<file path="config.mk">
export PLATFORM = asap7
export DESIGN_NAME = regfile_wb_scheduler
export DESIGN_NICKNAME = d
export VERILOG_FILES = /design/src/rtl/regfile_wb_scheduler.sv
export SDC_FILE = /design/constraint.sdc
export NUM_CORES = 1
export LEC_CHECK = 0
export BUFFER_PORTS_ARGS = -buffer_cell BUFx2_ASAP7_75t_R
export CAP_MARGIN = 5
export CORE_MARGIN = 0.5
export CORE_UTILIZATION = 59
export CORNER = TC
export DETAILED_ROUTE_END_ITERATION = 6
export GPL_ROUTABILITY_DRIVEN = 0
export GPL_TIMING_DRIVEN = 0
export PLACE_DENSITY = 0.88
export SLEW_MARGIN = 20
export SYNTH_ARGS = -nofsm -noshare
export SYNTH_HDL_FRONTEND = slang
export SYNTH_SLANG_ARGS = --single-unit
</file>
<file path="constraint.sdc">
# times in ps, capacitances in fF
create_clock -name clk -period 465 [get_ports clk]
set_input_delay 0 -clock clk [delete_from_list [all_inputs] [get_ports clk]]
set_output_delay 0 -clock clk [all_outputs]
set_load 1 [all_outputs]
</file>
<file path="src/rtl/regfile_wb_scheduler.sv">
// regfile_wb_scheduler
//   Arbitrates the single register-file write port between the ALU and the
//   memory/load writeback sources. It also keeps a busy scoreboard of
//   destination registers that are still in flight, and generates the decode
//   stall for RAW and WAW hazards.
//
// Ports
//   clk, reset             clock, synchronous active-high reset
//   alu_valid/rd/data      ALU writeback request; alu_ready = granted this cycle
//   mem_valid/rd/data      load writeback request; mem_ready = granted this cycle
//   issue_valid, issue_rd  decode issuing an instruction that writes issue_rd
//   rs1, rs2               decode source registers
//   stall                  decode must hold; the issue is not accepted
//   RegWrite, rd, WriteData registered register-file write port
module regfile_wb_scheduler #(
  parameter int DATA_WIDTH = 32,
  parameter int ADDR_WIDTH = 5
) (
  input  logic                  clk,
  input  logic                  reset,
  input  logic                  alu_valid,
  output logic                  alu_ready,
  input  logic [ADDR_WIDTH-1:0] alu_rd,
  input  logic [DATA_WIDTH-1:0] alu_data,
  input  logic                  mem_valid,
  output logic                  mem_ready,
  input  logic [ADDR_WIDTH-1:0] mem_rd,
  input  logic [DATA_WIDTH-1:0] mem_data,
  input  logic                  issue_valid,
  input  logic [ADDR_WIDTH-1:0] issue_rd,
  input  logic [ADDR_WIDTH-1:0] rs1,
  input  logic [ADDR_WIDTH-1:0] rs2,
  output logic                  stall,
  output logic                  RegWrite,
  output logic [ADDR_WIDTH-1:0] rd,
  output logic [DATA_WIDTH-1:0] WriteData
);

  localparam int NREG = 1 << ADDR_WIDTH;

  logic                  rr_mem_first;  // 0: ALU wins the next contested cycle
  logic [NREG-1:0]       busy;
  logic [NREG-1:0]       busy_next;
  logic                  grant_alu;
  logic                  grant_mem;
  logic                  grant_any;
  logic                  issue_accept;
  logic [ADDR_WIDTH-1:0] sel_rd;
  logic [DATA_WIDTH-1:0] sel_data;

  always_comb begin
    grant_alu = alu_valid & (~mem_valid | ~rr_mem_first);
    grant_mem = mem_valid & ~grant_alu;
  end

  assign grant_any = grant_alu | grant_mem;
  assign alu_ready = grant_alu;
  assign mem_ready = grant_mem;
  assign sel_rd    = grant_alu ? alu_rd   : mem_rd;
  assign sel_data  = grant_alu ? alu_data : mem_data;

  // The stall uses the busy bits before this edge's clear. A register that
  // commits at the coming edge would otherwise be read stale from the
  // register file's combinational read port.
  assign stall = ((rs1 != '0) & busy[rs1]) |
                 ((rs2 != '0) & busy[rs2]) |
                 (issue_valid & (issue_rd != '0) & busy[issue_rd]);

  assign issue_accept = issue_valid & ~stall & (issue_rd != '0);

  // The set is applied after the clear, so a new producer wins over a
  // same-edge commit of the old one.
  always_comb begin
    busy_next = busy;
    if (RegWrite)
      busy_next[rd] = 1'b0;
    if (issue_accept)
      busy_next[issue_rd] = 1'b1;
    busy_next[0] = 1'b0;
  end

  always_ff @(posedge clk) begin
    if (reset) begin
      RegWrite     <= 1'b0;
      rd           <= '0;
      WriteData    <= '0;
      busy         <= '0;
      rr_mem_first <= 1'b0;
    end else begin
      // Only contested cycles move the round-robin pointer.
      if (alu_valid & mem_valid)
        rr_mem_first <= ~rr_mem_first;
      // A grant to x0 is consumed without writing. rd and WriteData keep
      // their last values.
      RegWrite <= grant_any & (sel_rd != '0);
      if (grant_any & (sel_rd != '0)) begin
        rd        <= sel_rd;
        WriteData <= sel_data;
      end
      busy <= busy_next;
    end
  end

endmodule

</file>
; After elaboration in Yosys (flattened, before gate mapping)
; Index checks and enable logic that the tools add are counted.
[word_totals]
register_bits = 71
inputBits = 94
out_inout_bits = 41
[op_classes]
n_lt_le_gt_ge = 6
muxes = 14
bitwise_logic = 21
n_reduce_logical = 6
[op_table]
columns = operator, count
row1 = two-way mux 32 bit, 3
row2 = AND 32 bit, 1
row3 = inverter 32 bit, 1
row4 = bitwise OR 32 bit, 1
row5 = "< comparator 5 x 6 -> 1 bit, second input constant", 4
row6 = nonzero test 5 bit, 4
row7 = binary-select mux 1 bit (select 5 bit), 3
row8 = AND 1 bit, 10
row9 = demux 1 bit (select 5 bit), 2
row10 = ">= comparator 5 x 1 -> 1 bit, second input constant", 2
row11 = two-way mux 1 bit, 5
row12 = two-way mux 5 bit, 1
row13 = inverter 1 bit, 4
row14 = bitwise OR 1 bit, 4
row15 = logical AND 1 bit, 2

; Logic depth before layout (Yosys ltp)
[depth]
depth_word = 9
mapped_depth = 10

; Least setup slack after synthesis
; Ideal clock, no wire load.
[synth_timing]
path_kind = register to register
from = register busy[11]
to = register busy[22]
setup_time_ps = 20.4
arrival_ps = 295.1
required_ps = 444.6
path_slack_ps = 149.5
path_stages_with_launch = 8
path_buffers = 0
period_less_slack_ps = 315.5
path_cell_list = DFFHQNx1 AND2x2 AO21x1 OA31x2 AND5x1 AND4x2 AND5x2 AO32x2
[synth_via]
elab_chain_len = 9
word_cells_on_any_way = 15
cone_classes = mux (7) / bitwise (8)
[synth_lines]
columns = item, line_no
row1 = "start, declared", 42  ; logic [NREG-1:0] busy;
row2 = "start signal, assigned", 100  ; busy <= busy_next;
row3 = binary-select mux 1 bit (select 5 bit) (on tied branches), "65, 66"
row4 = two-way mux 1 bit (on tied branches), "65, 66"
row5 = AND 1 bit (on tied branches), "65, 66"
row6 = bitwise OR 1 bit, 65  ; assign stall = ((rs1 != '0) & busy[rs1]) |
row7 = bitwise OR 1 bit (*), 66  ; ((rs2 != '0) & busy[rs2]) |
row8 = inverter 1 bit (*), 69  ; assign issue_accept = issue_valid & ~stall & (issue_rd != '0);
row9 = AND 1 bit (*) (2 in a row), 69
row10 = two-way mux 32 bit (*), 77  ; if (issue_accept)
; Mark *: on every way between the ends. The rest lies on a longest branch, timed or not. The select of a mux whose other input is x is not followed.
; A chain may end at the register's enable or synchronous reset.

; Worst setup path in the final report
; Same ends and word-level chain as after synthesis.

==> summary.txt <==
Timing
  • Final setup viols: 0
  • Fin crit period: 339 ps
  • RSZ-0062 raised after global routing: false
  • Period utilization: 72.9%
  • Total Negative Setup Slacks: 0 ps
  • Actual slew at the worst max-slew pin: 77.7 ps
  • Slew Limit Fails: 0
  • Final hold violation count: 0
  • Max Clock Freq: ~3000 MHz
  • Relative slew slack: 75.7%
  • Final hold slack: about 1.3 ps
  • Worst Skew: 4.46 ps

Run status
  • Status: complete, no violations

Worst setup path
  • FF-to-FF End: busy[22]
  • FF-to-FF path depth: 7
  • CP Data Arrival Time: 393 ps
  • CP max FO: 8
  • Critical path launch point type: register
  • Slowest stage cell on the critical path: DFFHQNx1
  • WS Path Type: reg2reg
  • CP peak stage delay: 75 ps
  • R2R Path Start: busy[11]
  • CP top delay family: simple AND/OR/NAND/NOR gates
  • Critical Path RT: 519 ps
  • CP Depth: 7
  • Critical Path End Type: register
  • Setup crit start: busy[11]
  • Register-to-register path setup slack: 126 ps
  • WP buf/inv: 0
  • CP Capture Point: busy[22]
  • Worst path cell trace: AND2x2, AO21x1, OA31x2, AND5x1, AND4x2, AND5x2, AO32x2

Placement
  • Buffers added on ports: 133
  • Post-DP HPWL: 1.32 mm

Detailed routing
  • Routed wire length: 1.75 mm
  • Drt pass-1 iters: 4
  • DRC: 0
  • Routed vias: 6335
  • Wl on M2: 561 um
  • Routed Antenna Nets: 0
  • Routed wl M4: 210 um
  • Avg WL per Cell: 2.00 um
  • DR vias/cell: 7.22
  • Routed M3 length: 921 um
  • Initial drt markers: 124

Finish
  • Layout area overhead: 27.0%
  • Post-layout net count: slightly below 900
  • Fraction of layout instances using a drive strength above 1: 50.0%
  • Multi-input logic area: 41.9 um2
  • Filler cells: 476
  • # diodes: 0
  • Register area: 20.4 um2

Global route
  • Grt M4 use: 5.56%
  • Global Route Usage Sum: 15.4%
  • Largest net degree at the start of global routing: 13
  • M2 Use GR: between 30% and 40%
  • Most used routing layer: M3
  • Grt M3 use: 34.5%
  • Vias in the first global route: 6126
  • Grt ovf: 0
  • Global-route wire length before repair: 2.77 mm

Clock tree
  • CTS Buf Count: 9
  • Clock Tree Buf Depth: 2
  • Postcts setup bufs: 0
  • Sink Count: 70
  • # H-tree levels: 3
  • CTS clk-pin slew, worst paths: 25 ps
  • CTS tree: built
  • Post-cts resize count: 0
  • Hold-fix buffers, CTS: between 40 and 50
  • CTS root buffer: BUFx4
  • Worst-Skew Late Latency: 64 ps

Die
  • # rows: 39
  • Die Area: 140 um2
  • DIE WIDTH: 11.8 um
  • Core area: 113 um2
  • IO Count: 135
  • Starting Density: approximately three fifths
  • Height of the die: 11.8 um

Synthesis
  • Post-synth net total: 690
  • Synth Warn #: 1
  • Mean Syn Cell Area: ~0.12 um2
  • Top FF cell, synth: DFFHQNx1
  • Syn Inst Count: 596
  • Sequential area share after synthesis: 29.5%
  • Leading area contributor after synthesis: DFFHQNx1
  • Area share of the largest cell type after synthesis: 29.5%
  • Synth unique cells: 35
  • Mapped Area: around 69 um2
  • Synth area leaders: DFFHQNx1, OA211x2, AND2x2
  • Seq cells post-synth: 70
  • Async S/R FF share, synth: 0%

Power and ir drop
  • Pwr dens: between 5000 and 6000 nW/um2
  • Worst vdd ir: 2.63 mV
  • Leakage: 77.0 nW

Min path
  • Hold Path Class: in2reg

Run
  • Maxcap violations: 0
==> routing by layer <==
metal / part of all wire (%) / up-vias
M7: 0 / -
M6: 0 / 0
M5: 3.4 / 0
M4: 12 / 85
M3: 53 / 529
M2: 32 / 3264
M1: - / 2457
==> per-stage QoR <==
| stage | utilization, % | setup WS, ps | cells | power [W] | instance area [um2] |
|---|---|---|---|---|---|
| finish | 77.7 | 126 | 878 | 0.000503 | 88.0 |
| global route | 77.7 | 122 | 878 | 0.000513 | 88.0 |
| CTS | 77.3 | 130 | 871 | 0.000499 | 87.5 |
| detailed placement | 71.8 | 126 | 807 | 0.000317 | 81.2 |
| global placement | 71.8 | 130 | 807 | 0.000315 | 81.2 |
| floorplan | - | 150 | 596 | 0.000281 | 69.2 |
==> area by class of cell <==
| class | instances | area share (%) |
|---|---|---|
| inverters | 80 | 3.98 |
| plain buffers | 39 | 3.90 |
| well taps | 78 | 2.59 |
| repair buffers | 188 | 15.6 |
| flip-flops and latches | 70 | 23.2 |
| multi-input cells | 407 | 47.6 |
| clock buffers | 15 | 3.03 |
| clock inverters | 1 | 0.0829 |
==> where the power goes <==
group          leakage [nW]  switching [W]  internal, W
logic                  57.5      0.0000590    0.0000650
registers              15.6     0.00000740     0.000188
clock network          3.88      0.0000671     0.000116
total                  77.0       0.000134     0.000369
==> cell usage after synthesis, drive strengths merged, types with 4 or more instances <==
library cell,instances
INV,80
AND2,71
DFFHQN,70
NAND2,70
AO21,69
OA211,56
BUF,39
AND3,24
AO22,14
AOI21,14
OR3,14
NOR2,13
AOI211,12
AO32,9
OAI21,9
AND5,6
OA21,6
AO221,4
==> layout by cell type, fill, tap and decap left out, types with 6 or more instances in the layout <==
cell type,count
AO32x1,6
AND3x1,23
OAI21x1,9
NOR2x1,13
AND2x2,71
AO21x1,69
BUFx2,219
OA211x2,56
BUFx4,9
OR3x1,14
OA21x2,6
DFFHQNx1,70
AO22x2,13
INVx1,80
AOI211x1,12
NAND2x1,70
AOI21x1,14
==> worst min-delay path by stage <==
stage	start	end	slack, ps	cells past startpoint
floorplan	reset	busy[25]	12	2
global placement	reset	busy[27]	38	3
detailed placement	reset	busy[25]	40	3
CTS	alu_data[21]	WriteData[21]	0.9	4
global route	mem_data[14]	WriteData[14]	-0.007	4
finish	alu_data[24]	WriteData[24]	1	4
==> worst register-to-register path, stage delays in order, from the launching register on <==
cell	delay, ps
DFFHQNx1	75
AND2x2	28
AO21x1	18
OA31x2	26
AND5x1	43
AND4x2	45
AND5x2	56
AO32x2	38
==> logic make-up after synthesis <==
| group | share of synthesized area, % |
|---|---|
| AO/OA/AOI/OAI | 33.2 |
| AND/OR/NAND/NOR | 27.4 |
| flip-flops | 29.5 |
| buffers and inverters | 10.0 |
==> sequential cells by signal, indices dropped and copies added (netlist names) <==
| signal | cells |
|---|---|
| rr_mem_first | 1 |
| RegWrite | 1 |
| busy | 31 |
| WriteData | 32 |
| rd | 5 |
Note: power is estimated with default switching activity, not from simulation.
